`src/rtl/spi_xfer_arbiter.sv`:
```
// spi_xfer_arbiter: round-robin sharing of one SPI transfer engine
// among NREQ requesters, with launch strobe, completion detect and timeout.
module spi_xfer_arbiter #(
  parameter int NREQ      = 4,
  parameter int DW        = 32,
  parameter int GO_CYCLES = 4,
  parameter int TIMEOUT   = 4096
) (
  input  logic                 clk,
  input  logic                 reset_n,
  input  logic                 en,
  input  logic [NREQ-1:0]      req,
  input  logic [NREQ*DW-1:0]   req_wdata,
  output logic [NREQ-1:0]      gnt,
  output logic [NREQ-1:0]      done,
  output logic                 err,
  output logic [DW-1:0]        rdata,
  output logic                 go_transfer,
  output logic [DW-1:0]        data_write_to_spi,
  input  logic                 data_pack_ready,
  input  logic [DW-1:0]        data_read_from_spi
);

  localparam int IW = (NREQ > 1) ? $clog2(NREQ) : 1;
  localparam int CW = $clog2(TIMEOUT);
  localparam logic [NREQ-1:0] ONE = NREQ'(1);

  typedef enum logic [1:0] {
    S_IDLE,
    S_LAUNCH,
    S_WAIT,
    S_DONE
  } state_t;

  state_t          state_q, state_d;
  logic [IW-1:0]   last_q, last_d;
  logic [IW-1:0]   idx_q, idx_d;
  logic [CW-1:0]   cnt_q, cnt_d;
  logic            cf_q, cf_d;
  logic            s1, s2, s3;
  logic            cmpl;
  logic [NREQ-1:0] gnt_d, done_d;
  logic            err_d, go_d;
  logic [DW-1:0]   rdata_d, wdata_d;
  logic            found;
  logic [IW-1:0]   win;
  logic [DW-1:0]   words [NREQ];

  for (genvar i = 0; i < NREQ; i++) begin : g_words
    assign words[i] = req_wdata[i*DW +: DW];
  end

  // falling edge of the SPI-domain ready after a 2-flop synchronizer
  assign cmpl = s3 & ~s2;

  always_ff @(posedge clk or negedge reset_n) begin
    if (!reset_n) begin
      s1 <= 1'b0;
      s2 <= 1'b0;
      s3 <= 1'b0;
    end else begin
      s1 <= data_pack_ready;
      s2 <= s1;
      s3 <= s2;
    end
  end

  always_comb begin
    int j;
    logic [IW-1:0] jj;
    found = 1'b0;
    win   = '0;
    j     = 0;
    jj    = '0;
    for (int k = 1; k <= NREQ; k++) begin
      j = int'(last_q) + k;
      if (j >= NREQ) j = j - NREQ;
      jj = IW'(j);
      if (!found && req[jj]) begin
        found = 1'b1;
        win   = jj;
      end
    end
  end

  always_comb begin
    state_d = state_q;
    last_d  = last_q;
    idx_d   = idx_q;
    cnt_d   = cnt_q;
    cf_d    = cf_q;
    gnt_d   = gnt;
    go_d    = go_transfer;
    done_d  = '0;
    err_d   = 1'b0;
    rdata_d = rdata;
    wdata_d = data_write_to_spi;
    if (!en) begin
      state_d = S_IDLE;
      gnt_d   = '0;
      go_d    = 1'b0;
      cf_d    = 1'b0;
      cnt_d   = '0;
    end else begin
      unique case (state_q)
        S_IDLE: begin
          if (found) begin
            state_d = S_LAUNCH;
            gnt_d   = ONE << win;
            wdata_d = words[win];
            go_d    = 1'b1;
            cnt_d   = '0;
            last_d  = win;
            idx_d   = win;
          end
        end
        S_LAUNCH: begin
          cnt_d = cnt_q + 1'b1;
          if (cmpl) cf_d = 1'b1;
          if (cnt_q == CW'(GO_CYCLES - 1)) begin
            go_d    = 1'b0;
            state_d = S_WAIT;
          end
        end
        S_WAIT: begin
          cnt_d = cnt_q + 1'b1;
          if (cmpl || cf_q) begin
            state_d = S_DONE;
            done_d  = ONE << idx_q;
            rdata_d = data_read_from_spi;
          end else if (cnt_q == CW'(TIMEOUT - 1)) begin
            state_d = S_DONE;
            done_d  = ONE << idx_q;
            err_d   = 1'b1;
          end
        end
        S_DONE: begin
          gnt_d   = '0;
          cf_d    = 1'b0;
          state_d = S_IDLE;
        end
        default: state_d = S_IDLE;
      endcase
    end
  end

  always_ff @(posedge clk or negedge reset_n) begin
    if (!reset_n) begin
      state_q           <= S_IDLE;
      last_q            <= IW'(NREQ - 1);
      idx_q             <= '0;
      cnt_q             <= '0;
      cf_q              <= 1'b0;
      gnt               <= '0;
      done              <= '0;
      err               <= 1'b0;
      rdata             <= '0;
      go_transfer       <= 1'b0;
      data_write_to_spi <= '0;
    end else begin
      state_q           <= state_d;
      last_q            <= last_d;
      idx_q             <= idx_d;
      cnt_q             <= cnt_d;
      cf_q              <= cf_d;
      gnt               <= gnt_d;
      done              <= done_d;
      err               <= err_d;
      rdata             <= rdata_d;
      go_transfer       <= go_d;
      data_write_to_spi <= wdata_d;
    end
  end

endmodule

```
`config.mk`:
```
export PLATFORM = asap7
export DESIGN_NAME = spi_xfer_arbiter
export DESIGN_NICKNAME = d
export VERILOG_FILES = /design/src/rtl/spi_xfer_arbiter.sv
export SDC_FILE = /design/constraint.sdc
export NUM_CORES = 1
export LEC_CHECK = 0
export ABC_AREA = 1
export BUFFER_PORTS_ARGS = -buffer_cell BUFx2_ASAP7_75t_R
export CAP_MARGIN = 20
export CORE_MARGIN = 1
export CORE_UTILIZATION = 53
export CORNER = BC
export CTS_CLUSTER_DIAMETER = 40
export CTS_CLUSTER_SIZE = 10
export DETAILED_ROUTE_END_ITERATION = 6
export PLACE_DENSITY = 0.81
export SLEW_MARGIN = 20
export SYNTH_ARGS = -nofsm -noshare
export SYNTH_HDL_FRONTEND = slang
export SYNTH_SLANG_ARGS = --single-unit
```
`constraint.sdc`:
```
# times in ps, capacitances in fF
create_clock -name clk -period 330 [get_ports clk]
set_input_delay 16.5 -clock clk [delete_from_list [all_inputs] [get_ports clk]]
set_output_delay 16.5 -clock clk [all_outputs]
set_load 1 [all_outputs]
```
==> metrics, run 1 <==
Final Cell Area=between 100 and 150 µm²; Post-Place Cell Area=around 120 µm²; first-pass GRT wire length=between 3 and 4 mm; NetSw=0.001785 W; xor and xnor area share after synthesis=less than 1%; count of cell types in the netlist=28; hold_ws=1.271 ps; Crit. End Element=flop; syn avg cell area=roughly 0.13 µm²; Worst Tran Pin Value=around 160 ps; Worst R2R Start=last_q[0]; number of global-route vias before repair=about 8300; detailed placement HPWL=between 1.5 and 2 mm; R2R setup slack=just under 4 ps; largest cells by area after synthesis=DFFASRHQNx1 (38%), NAND2x1 (14%), OAI21x1 (10%); worst reg2reg path depth=15; Core Util, Final=77.13%; largest net degree at the start of global routing=97; largest stage delay on the critical path=61 ps; most used cell, CP=NAND2x1; crit path time final=around 330 ps; fmax=around 3100 MHz; leading area contributor after synthesis=DFFASRHQNx1; Reg clk slew, reported paths=24 ps; Post-synth top cells=NAND2x1 (154), INVx1 (121), DFFASRHQNx1 (96); vias per std cell=around 6.3; required time worst endpoint=roughly 370 ps; sw frac=between 50% and 60%; Root Driver=BUFx4; Yosys warnings=1; r2r endpoint=data_write_to_spi[17]; Synth Register Bits=96; Crit Path Class=flop to flop; drt pass-1 iters=2; worst slack at placement=~24 ps; crit path capture=data_write_to_spi[17]; clock sink count=between 90 and 100; fin. max-slew vios=0; core area=about 180 µm²; max_cap viols=0; Post-synth ARST share=between 90% and 100%; Max transition margin=around half; layout net count=roughly 1500; Leakage Power=just over 70 nW; antenna cells=0; post-synthesis instance total=752; Compound-Gate Fraction of Synth Area=between 20% and 30%; WP data arrival=~360 ps; period utilization=roughly 99%; class of the worst hold path=input pin to flop; number of cell rows=49; Routed Antenna Nets=0; Layout Area Growth over Synthesis=43.19%; RD Place Congestion=roughly 0.55; # port buffers=241; final hold violation count=0; DR WL/cell=1.834 µm; chip width=15.42 µm; share of the synthesized area in the top cell type=38.13%; Post-Route WL=2.559 mm; CP max FO=22; H-tree levels=3; area share of and/or/nand/nor cells after synthesis=a little under a quarter; RSZ-0062 raised after global routing=yes; latest clock arrival within the worst-skew pair=51 ps; Die Y=~15 µm; pwr/cell area=between 20000 and 30000 nW/µm²; Crit-path slowest cell=DFFASRHQNx1; final setup vio count=0; share of cells above drive strength 1=between 40% and 50%; initial core utilization=between 50 and 60%; Pint=~0.0018 W; grt ovf=0; 1st-iter DRT viols=roughly 210; outcome=finished, final reports clean; Clock Power Share=~7.4%; crit path from=last_q[0]; vias=a little under 9000; largest family of logic cells by synthesized area=compound AO/OA/AOI/OAI gates; top-count cell post-synth=NAND2x1; CP cell instances=BUFx3, NAND2x1, OAI21x1, NAND2x1, NAND2x2, NAND2x2, INVx2, NAND2x1, NAND2x2, BUFx3, AOI21x1, BUFx2, OAI21x1, BUFx2, NAND2x1; clock buffer depth=2; DRC=0; setup ws final=3.928 ps; Worst setup SP type=flop; Seq pwr share=between 20% and 30%; setup_tns=0 ps; Die Footprint=between 200 and 250 µm²; CTS tree=done; Adder-Cell Fraction of Synth Area=0%; synthesized area=between 90 and 100 µm²; Main synth FF type=DFFASRHQNx1; IO Count=around 240; Seq/Total Area, Yosys=a little under two fifths; Comb pwr share=between 70% and 80%; Filler cells=between 800 and 900; CTS Buf Count=9; maximum VDD drop=14140 µV; total global-route track usage=about an eighth; Final Skew=roughly 4.4 ps
==> cells by family after synthesis <==
| kind of cell | after synthesis |
|---|---|
| xor gates and xnor gates | 2 |
| and+or+nand+nor | 245 |
| AOI/OAI and AO/OA | 240 |
| other | 1 |
| buffers and inverters | 168 |
| DFF | 96 |
==> repair_timing <==
item	4_1_cts	5_1_grt
endpoints found under the setup margin	0	18
endpoints found under the hold margin	144	27
setup buffers	0	3
hold buffers	189	23
gates resized for setup	0	6
==> power groups by stage <==
stage               registers, W  logic (W)  clock network [W]
floorplan               0.000766    0.00189                  0
global placement        0.000782    0.00221                  0
detailed placement      0.000784    0.00223                  0
CTS                     0.000771    0.00244           0.000262
global route            0.000785    0.00262           0.000275
finish                  0.000776    0.00251           0.000262
==> through the flow <==
stage	instances	total power (W)
2_1_floorplan	847	0.002660
6_report	1395	0.003546
3_3_place_gp	1163	0.002994
3_5_place_dp	1163	0.003010
4_1_cts	1368	0.003471
5_1_grt	1395	0.003679
==> registers in the layout (all words and copies together), names as in the netlist, 2 cells and up <==
name,flops
rdata,32
idx_q,2
done,4
cnt_q,12
gnt,4
last_q,2
state_q,2
data_write_to_spi,32
==> how the worst min path moves through the flow <==
stage	start	end	slack, ps	cells after the start
final	req_wdata[115]	data_write_to_spi[19]	1	6
after global routing	data_read_from_spi[21]	rdata[21]	-1	4
after CTS	req_wdata[53]	data_write_to_spi[21]	0.05	6
after detailed placement	data_pack_ready	s1	18	1
after global placement	data_pack_ready	s1	18	1
after floorplan	reset_n	last_q[0]	-9	0
==> critical path: cells and delay by family, from the launching register on <==
kind            cells  cell delay [ps]
simple gates        7               88
flops               1               61
buf+inv             5              100
compound gates      3               41
==> per-layer routing <==
| layer | global-route usage [%] | up-vias | routed length [µm] |
|---|---|---|---|
| M1 | - | 3365 | - |
| M2 | 27.41 | 4558 | 818 |
| M3 | 25.26 | 663 | 1273 |
| M4 | 3.407 | 173 | 285 |
| M5 | 5.879 | 0 | 182 |
| M6 | 0 | 0 | 0 |
| M7 | 0 | - | 0 |
==> cell type report <==
| cell class | instances | area [µm²] | area share [%] |
|---|---|---|---|
| Clock buffer | 9 | 0.9185 | 0.6721 |
| Clock inverter | 7 | 1.414 | 1.035 |
| Inverter | 125 | 5.570 | 4.076 |
| Multi-Input combinational cell | 487 | 49.83 | 36.47 |
| Sequential cell | 96 | 36.39 | 26.63 |
| Tap cell | 98 | 2.858 | 2.091 |
| Tie cell | 96 | 4.199 | 3.073 |
| Timing Repair Buffer | 477 | 35.47 | 25.96 |
==> layout by cell type (no fill, tap or decap) <==
master / n
INVx5: 2
BUFx3: 19
TIEHIx1: 96
AO32x1: 5
BUFx12: 1
AND4x1: 6
BUFx4: 9
NOR2x2: 1
OAI21x1: 83
INVx4: 2
AO21x1: 34
NAND2x1: 152
OA21x2: 36
AO21x2: 1
NAND2x2: 6
XOR2x2: 2
NOR3x1: 13
BUFx2: 453
BUFx6f: 3
AND3x1: 11
AND2x2: 9
INVx2: 2
AOI221x1: 1
OR4x1: 1
CKINVDCx6p67: 3
NAND3x1: 1
BUFx4f: 1
INVx3: 2
NOR2x1: 45
DFFASRHQNx1: 96
INVx1: 121
AOI21x1: 80
No activity file was read; power rests on OpenSTA's default activity.
==> inputs of run 2 (changes only) <==
==> constraint.sdc (replaced) <==
# times in ps, capacitances in fF
create_clock -name clk -period 330 [get_ports clk]
set_input_delay 66 -clock clk [delete_from_list [all_inputs] [get_ports clk]]
set_output_delay 66 -clock clk [all_outputs]
set_load 1 [all_outputs]
==> run 2 against run 1 <==
Effect of this change:
- combinational power shrank 11%
- sequential cell count is the same
- clock skew about the same
- critical endpoint is now cnt_q[7]
- routed wire length decreased by 16%
==> metrics, run 2 (synthesis results as in run 1) <==
outcome=finished, final reports clean (unchanged); DRC=0 (unchanged); Layout Area Growth over Synthesis=26.31% (was 43.19%); latest clock arrival within the worst-skew pair=49 ps (was 51 ps); commonest cells after routing, fill and taps aside=BUFx2 (241), NAND2x1 (154), INVx1 (121), DFFASRHQNx1 (96), TIEHIx1 (96) (was BUFx2 (453), NAND2x1 (152), INVx1 (121), DFFASRHQNx1 (96), TIEHIx1 (96)); maximum VDD drop=17560 µV (was 14140 µV); pwr/cell area=27270 nW/µm² (was 25950 nW/µm²); layout net count=1245 (was 1460); M2 global-route usage=24.98% (was 27.41%); worst reg2reg path depth=11 (was 15); H-tree levels=3 (unchanged); Multi-input gate area=49.72 µm² (was 49.83 µm²); core area=177.2 µm² (unchanged); CTS Buf Count=9 (unchanged); CP max FO=10 (was 22); Post-Route WL=2.150 mm (was 2.559 mm); CTS Hold Bufs=0 (was 189); Leakage Power=60.68 nW (was 70.85 nW); Comb pwr share=68.0% (was 70.7%); NetSw=0.001662 W (was 0.001785 W); hold_ws=13.32 ps (was 1.271 ps); setup_tns=0 ps (unchanged); drt pass-1 iters=3 (was 2); Worst Tran Pin Value=119.0 ps (was 159.5 ps); Root Driver=BUFx4 (unchanged); clock sink count=96 (unchanged); class of the worst hold path=input pin to flop (unchanged); Seq pwr share=23.4% (was 21.9%); initial core utilization=53.87% (unchanged); final setup vio count=0 (unchanged); grt ovf=0 (unchanged); M4 WL post-DR=220 µm (was 285 µm); IO Count=242 (unchanged); dpl cells=1164 (was 1163); worst slack at placement=26.01 ps (was 24.01 ps); Hold Path Stages=1 (was 6); Die Y=15.42 µm (unchanged); Worst R2R Start=last_q[0] (unchanged); r2r endpoint=cnt_q[7] (was data_write_to_spi[17]); DR WL/cell=1.822 µm (was 1.834 µm); Pint=0.001625 W (was 0.001761 W); Cell Count, Final, Fillers Out=1180 (was 1395); setup bufs post-CTS=0 (unchanged); period utilization=93.59% (was 98.81%); Routed Antenna Nets=0 (unchanged); 1st-iter DRT viols=129 (was 212); flip-flop and latch area=36.39 µm² (unchanged); Crit Path Class=flop to flop (unchanged); M2 Wirelength=767 µm (was 818 µm); vias=7507 (was 8759); leading cell type in the layout, fill and taps excluded=BUFx2 (unchanged); # port buffers=241 (unchanged); Final Skew=4.463 ps (was 4.415 ps); M4 Use GR=3.277% (was 3.407%); crit path time final=308.9 ps (was 326.1 ps); Worst setup SP type=flop (unchanged); Max transition margin=62.80% (was 50.15%); hold path endpoint=s1 (was data_write_to_spi[19]); WP data arrival=344 ps (was 363 ps); setup ws final=21.14 ps (was 3.928 ps); chip width=15.42 µm (unchanged); Reg clk slew, reported paths=23 ps (was 24 ps); overall power=0.003287 W (was 0.003546 W); global route hottest layer=M2 (unchanged); first-pass GRT wire length=3.477 mm (was 3.972 mm); min-delay src=data_pack_ready (was req_wdata[115]); clock buffer depth=2 (unchanged); RSZ-0062 raised after global routing=no (was yes); antenna cells=0 (unchanged); final hold violation count=0 (unchanged); vias per std cell=6.362 (was 6.279); RD Place Congestion=0.5604 (was 0.5512); Filler cells=1008 (was 819); DR WL M3=984 µm (was 1.273 mm); Clock Power Share=8.6% (was 7.4%); M3 usage=20.80% (was 25.26%); biggest regs=data_write_to_spi (32), rdata (32), cnt_q (12) (unchanged); CTS tree=done (unchanged); total global-route track usage=11.12% (was 12.63%); R2R setup slack=21 ps (was 4 ps); fin. max-slew vios=0 (unchanged); Die Footprint=237.7 µm² (unchanged); number of cell rows=49 (unchanged); max_cap viols=0 (unchanged); largest net degree at the start of global routing=53 (was 97); detailed placement HPWL=1.730 mm (was 1.702 mm); post-CTS sizing=0 (unchanged); share of cells above drive strength 1=30.96% (was 42.56%); sw frac=50.56% (was 50.33%); required time worst endpoint=365 ps (was 367 ps); number of global-route vias before repair=7207 (was 8273); fmax=3238 MHz (was 3067 MHz); Crit. End Element=flop (unchanged)
[run 2: cell count changes in the layout (fill, tap and decap cells not counted)]
cell	previous run	this run
BUFx12	1	2
BUFx2	453	241
BUFx3	19	13
BUFx4f	1	0
BUFx6f	3	8
BUFx8	0	1
CKINVDCx6p67	3	0
INVx3	2	1
INVx4	2	3
NAND2x1	152	154
NAND2x2	6	4
[run 2: stage by stage]
stage	instance area, µm²	util, %
2_1_floorplan	99.60	-
3_3_place_gp	118.6	66.94
3_5_place_dp	118.6	66.94
4_1_cts	120.5	68.04
5_1_grt	120.5	68.04
6_report	120.5	68.04
[run 2: layout make-up]
class	instances	share of cell area, %
Tap cell	98	2.371
Tie cell	96	3.483
Sequential cell	96	30.19
Inverter	125	4.620
Timing Repair Buffer	262	16.49
Multi-Input combinational cell	487	41.24
Clock inverter	4	0.3145
Clock buffer	12	1.294
[run 2: routing by layer]
layer,up-vias,part of all wire (%)
M2,3910,36
M1,2935,-
M4,179,10
M6,0,0
M3,483,46
M5,0,8.2
M7,-,0
[run 2: worst max-delay path, stage by stage (launching register included)]
cell         delay, ps
DFFASRHQNx1         57
INVx3               24
NAND2x1             14
NAND2x2             14
NOR2x1              17
NAND2x1             35
NOR2x1              26
AO21x1              30
INVx2               22
NAND2x1             18
OAI21x1             12
AND3x1              19
[run 2: worst max-delay path by stage]
stage / start / end / slack (ps) / cells after the start
5_1_grt: last_q[0] / cnt_q[7] / 10 / 11
2_1_floorplan: last_q[0] / data_write_to_spi[8] / 60 / 14
6_report: last_q[0] / cnt_q[7] / 21 / 11
3_3_place_gp: req[3] / cnt_q[7] / 31 / 11
4_1_cts: last_q[0] / cnt_q[7] / 22 / 11
3_5_place_dp: req[3] / cnt_q[7] / 26 / 11
[run 2: power by group through the flow]
| stage | Combinational (W) | Sequential [W] | Clock, W |
|---|---|---|---|
| final | 0.00223 | 0.000769 | 0.000283 |
| after detailed placement | 0.00224 | 0.000782 | 0 |
| after CTS | 0.00224 | 0.000770 | 0.000286 |
| after global placement | 0.00222 | 0.000779 | 0 |
| after global routing | 0.00234 | 0.000779 | 0.000297 |
| after floorplan | 0.00189 | 0.000766 | 0 |
==> inputs of run 3 (changes only) <==
--- a/config.mk
+++ b/config.mk
@@ -9,13 +9,12 @@
 export BUFFER_PORTS_ARGS = -buffer_cell BUFx2_ASAP7_75t_R
 export CAP_MARGIN = 20
 export CORE_MARGIN = 1
-export CORE_UTILIZATION = 53
+export CORE_UTILIZATION = 57
 export CORNER = BC
 export CTS_CLUSTER_DIAMETER = 40
 export CTS_CLUSTER_SIZE = 10
 export DETAILED_ROUTE_END_ITERATION = 6
-export PLACE_DENSITY = 0.81
-export SLEW_MARGIN = 20
+export PLACE_DENSITY = 0.86
 export SYNTH_ARGS = -nofsm -noshare
 export SYNTH_HDL_FRONTEND = slang
 export SYNTH_SLANG_ARGS = --single-unit
==> constraint.sdc (replaced) <==
# times in ps, capacitances in fF
create_clock -name clk -period 395 [get_ports clk]
set_input_delay 79 -clock clk [delete_from_list [all_inputs] [get_ports clk]]
set_output_delay 79 -clock clk [all_outputs]
set_load 1 [all_outputs]
==> run 3 against run 2 <==
Effect of this change:
- worst setup slack better by 50 ps
- via count about the same
- clock power down 24%
- critical path type unchanged
- critical path depth up 1
- routed wire length down 0.28%
==> metrics, run 3 (synthesis results as in run 1) <==
# port buffers=241 (unchanged); leading cell type in the layout, fill and taps excluded=BUFx2 (unchanged); maximum VDD drop=9388 µV (was 17560 µV); biggest regs=data_write_to_spi (32), rdata (32), cnt_q (12) (unchanged); crit path time final=323.5 ps (was 308.9 ps); total global-route track usage=11.81% (was 11.12%); Final Cell Area=119.9 µm² (was 120.5 µm²); H-tree levels=3 (unchanged); post-CTS sizing=0 (unchanged); DR WL/cell=1.829 µm (was 1.822 µm); CTS Buf Count=9 (unchanged); final setup vio count=0 (unchanged); number of global-route vias before repair=7180 (was 7207); Layout Area Growth over Synthesis=25.59% (was 26.31%); chip width=14.94 µm (was 15.42 µm); Die Y=14.94 µm (was 15.42 µm); fmax=3091 MHz (was 3238 MHz); fin. max-slew vios=0 (unchanged); 1st-iter DRT viols=148 (was 129); antenna cells=0 (unchanged); final hold violation count=0 (unchanged); CP cell instances=BUFx3, NAND2x1, OAI21x1, NAND2x1, NAND2x1, NAND2x2, AND2x2, BUFx6f, OAI21x1, AOI21x1, OAI21x1, NAND2x1 (was INVx3, NAND2x1, NAND2x2, NOR2x1, NAND2x1, NOR2x1, AO21x1, INVx2, NAND2x1, OAI21x1, AND3x1); RD Place Congestion=0.5711 (was 0.5604); Die Footprint=223.2 µm² (was 237.7 µm²); Worst Path Buf+Inv=2 (unchanged); IO Count=242 (unchanged); largest net degree at the start of global routing=72 (was 53); WP data arrival=361 ps (was 344 ps); Routed Antenna Nets=0 (unchanged); Crit. End Element=flop (unchanged); number of cell rows=47 (was 49); first-pass GRT wire length=3.456 mm (was 3.477 mm); Reg clk slew, reported paths=23 ps (about the same); clock buffer depth=2 (unchanged); CTS Hold Bufs=0 (unchanged); max_cap viols=0 (unchanged); Leakage Power=59.65 nW (was 60.68 nW); Final Skew=4.154 ps (was 4.463 ps); most used cell, CP=NAND2x1 (unchanged); Post-Route WL=2.144 mm (was 2.150 mm); initial core utilization=58.27% (was 53.87%); Crit-path slowest cell=DFFASRHQNx1 (unchanged); core area=163.8 µm² (was 177.2 µm²); required time worst endpoint=432 ps (was 365 ps); vias per std cell=6.402 (was 6.362); detailed placement HPWL=1.706 mm (was 1.730 mm); crit-path leading delay family=simple AND/OR/NAND/NOR gates (unchanged); CP max FO=20 (was 10); class of the worst hold path=input pin to flop (unchanged); commonest cells after routing, fill and taps aside=BUFx2 (242), NAND2x1 (154), INVx1 (121), DFFASRHQNx1 (96), TIEHIx1 (96) (was BUFx2 (241), NAND2x1 (154), INVx1 (121), DFFASRHQNx1 (96), TIEHIx1 (96)); setup bufs post-CTS=0 (unchanged); vias=7503 (was 7507); CTS tree=done (unchanged); layout net count=1241 (was 1245); outcome=finished, final reports clean (unchanged); latest clock arrival within the worst-skew pair=50 ps (was 49 ps); clock sink count=96 (unchanged); hold_ws=25.80 ps (was 13.32 ps); period utilization=81.90% (was 93.59%); RSZ-0062 raised after global routing=no (unchanged); Worst setup SP type=flop (unchanged); Core Util, Final=73.19% (was 68.04%); Crit Path Class=flop to flop (unchanged); Worst Tran Pin Value=158.0 ps (was 119.0 ps); drt pass-1 iters=4 (was 3); Max transition margin=50.64% (was 62.80%); pwr/cell area=22660 nW/µm² (was 27270 nW/µm²); largest stage delay on the critical path=64 ps (was 57 ps); share of cells above drive strength 1=30.71% (was 30.96%); grt ovf=0 (unchanged); setup_tns=0 ps (unchanged); DRC=0 (unchanged); Root Driver=BUFx4 (unchanged); Post-Place Cell Area=118.0 µm² (was 118.6 µm²)
[run 3: cell types whose count changed in the layout (fill, tap and decap cells not counted), sizes merged]
cell and change:
BUF -5, CKINVDC +1
[run 3: final cells by class]
type	count	area, µm²
Fill cell	927	43.92
Timing Repair Buffer	258	19.35
Inverter	125	5.570
Sequential cell	96	36.39
Tap cell	94	2.741
Clock inverter	5	0.6707
Multi-Input combinational cell	487	49.72
Clock buffer	11	1.225
Tie cell	96	4.199
[run 3: metal layers]
| metal | wire, µm | track usage, % | share of wire [%] |
|---|---|---|---|
| M2 | 724 | 26.33 | 34 |
| M3 | 992 | 22.48 | 46 |
| M4 | 263 | 4.230 | 12 |
| M5 | 163 | 5.241 | 7.6 |
| M6 | 0 | 0 | 0 |
| M7 | 0 | 0 | 0 |
[run 3: report_power, final]
group	total (W)	internal [W]	switching (W)
clock network	0.000215	0.0000841	0.000131
registers	0.000646	0.000548	0.0000974
logic	0.00186	0.000698	0.00116
[run 3: worst reg2reg max path, delay by kind of cell, from the launching register on]
kind / cells / stage delay [ps]
compound gates: 4 / 52
buf+inv: 2 / 70
simple gates: 6 / 126
flops: 1 / 64
[run 3: through the flow]
stage,setup slack (ps),total power [W],std cells
floorplan,118.1,0.002222,847
global placement,82.36,0.002492,1156
detailed placement,77.96,0.002511,1156
CTS,78.75,0.002722,1172
global route,61.56,0.002827,1172
finish,71.50,0.002716,1172
[run 3: path summary, 6_finish.rpt]
kind | from | to | slack, ps | cells after the start
setup / recovery | last_q[0] | data_write_to_spi[15] | 72 | 12
hold / removal | data_pack_ready | s1 | 26 | 1
setup reg to reg | last_q[0] | data_write_to_spi[15] | 72 | 12
hold reg to reg | s1 | s2 | 31 | 1
max in group asynchronous | reset_n | data_write_to_spi[24] | 253 | 2
min in group asynchronous | reset_n | data_write_to_spi[16] | 38 | 1
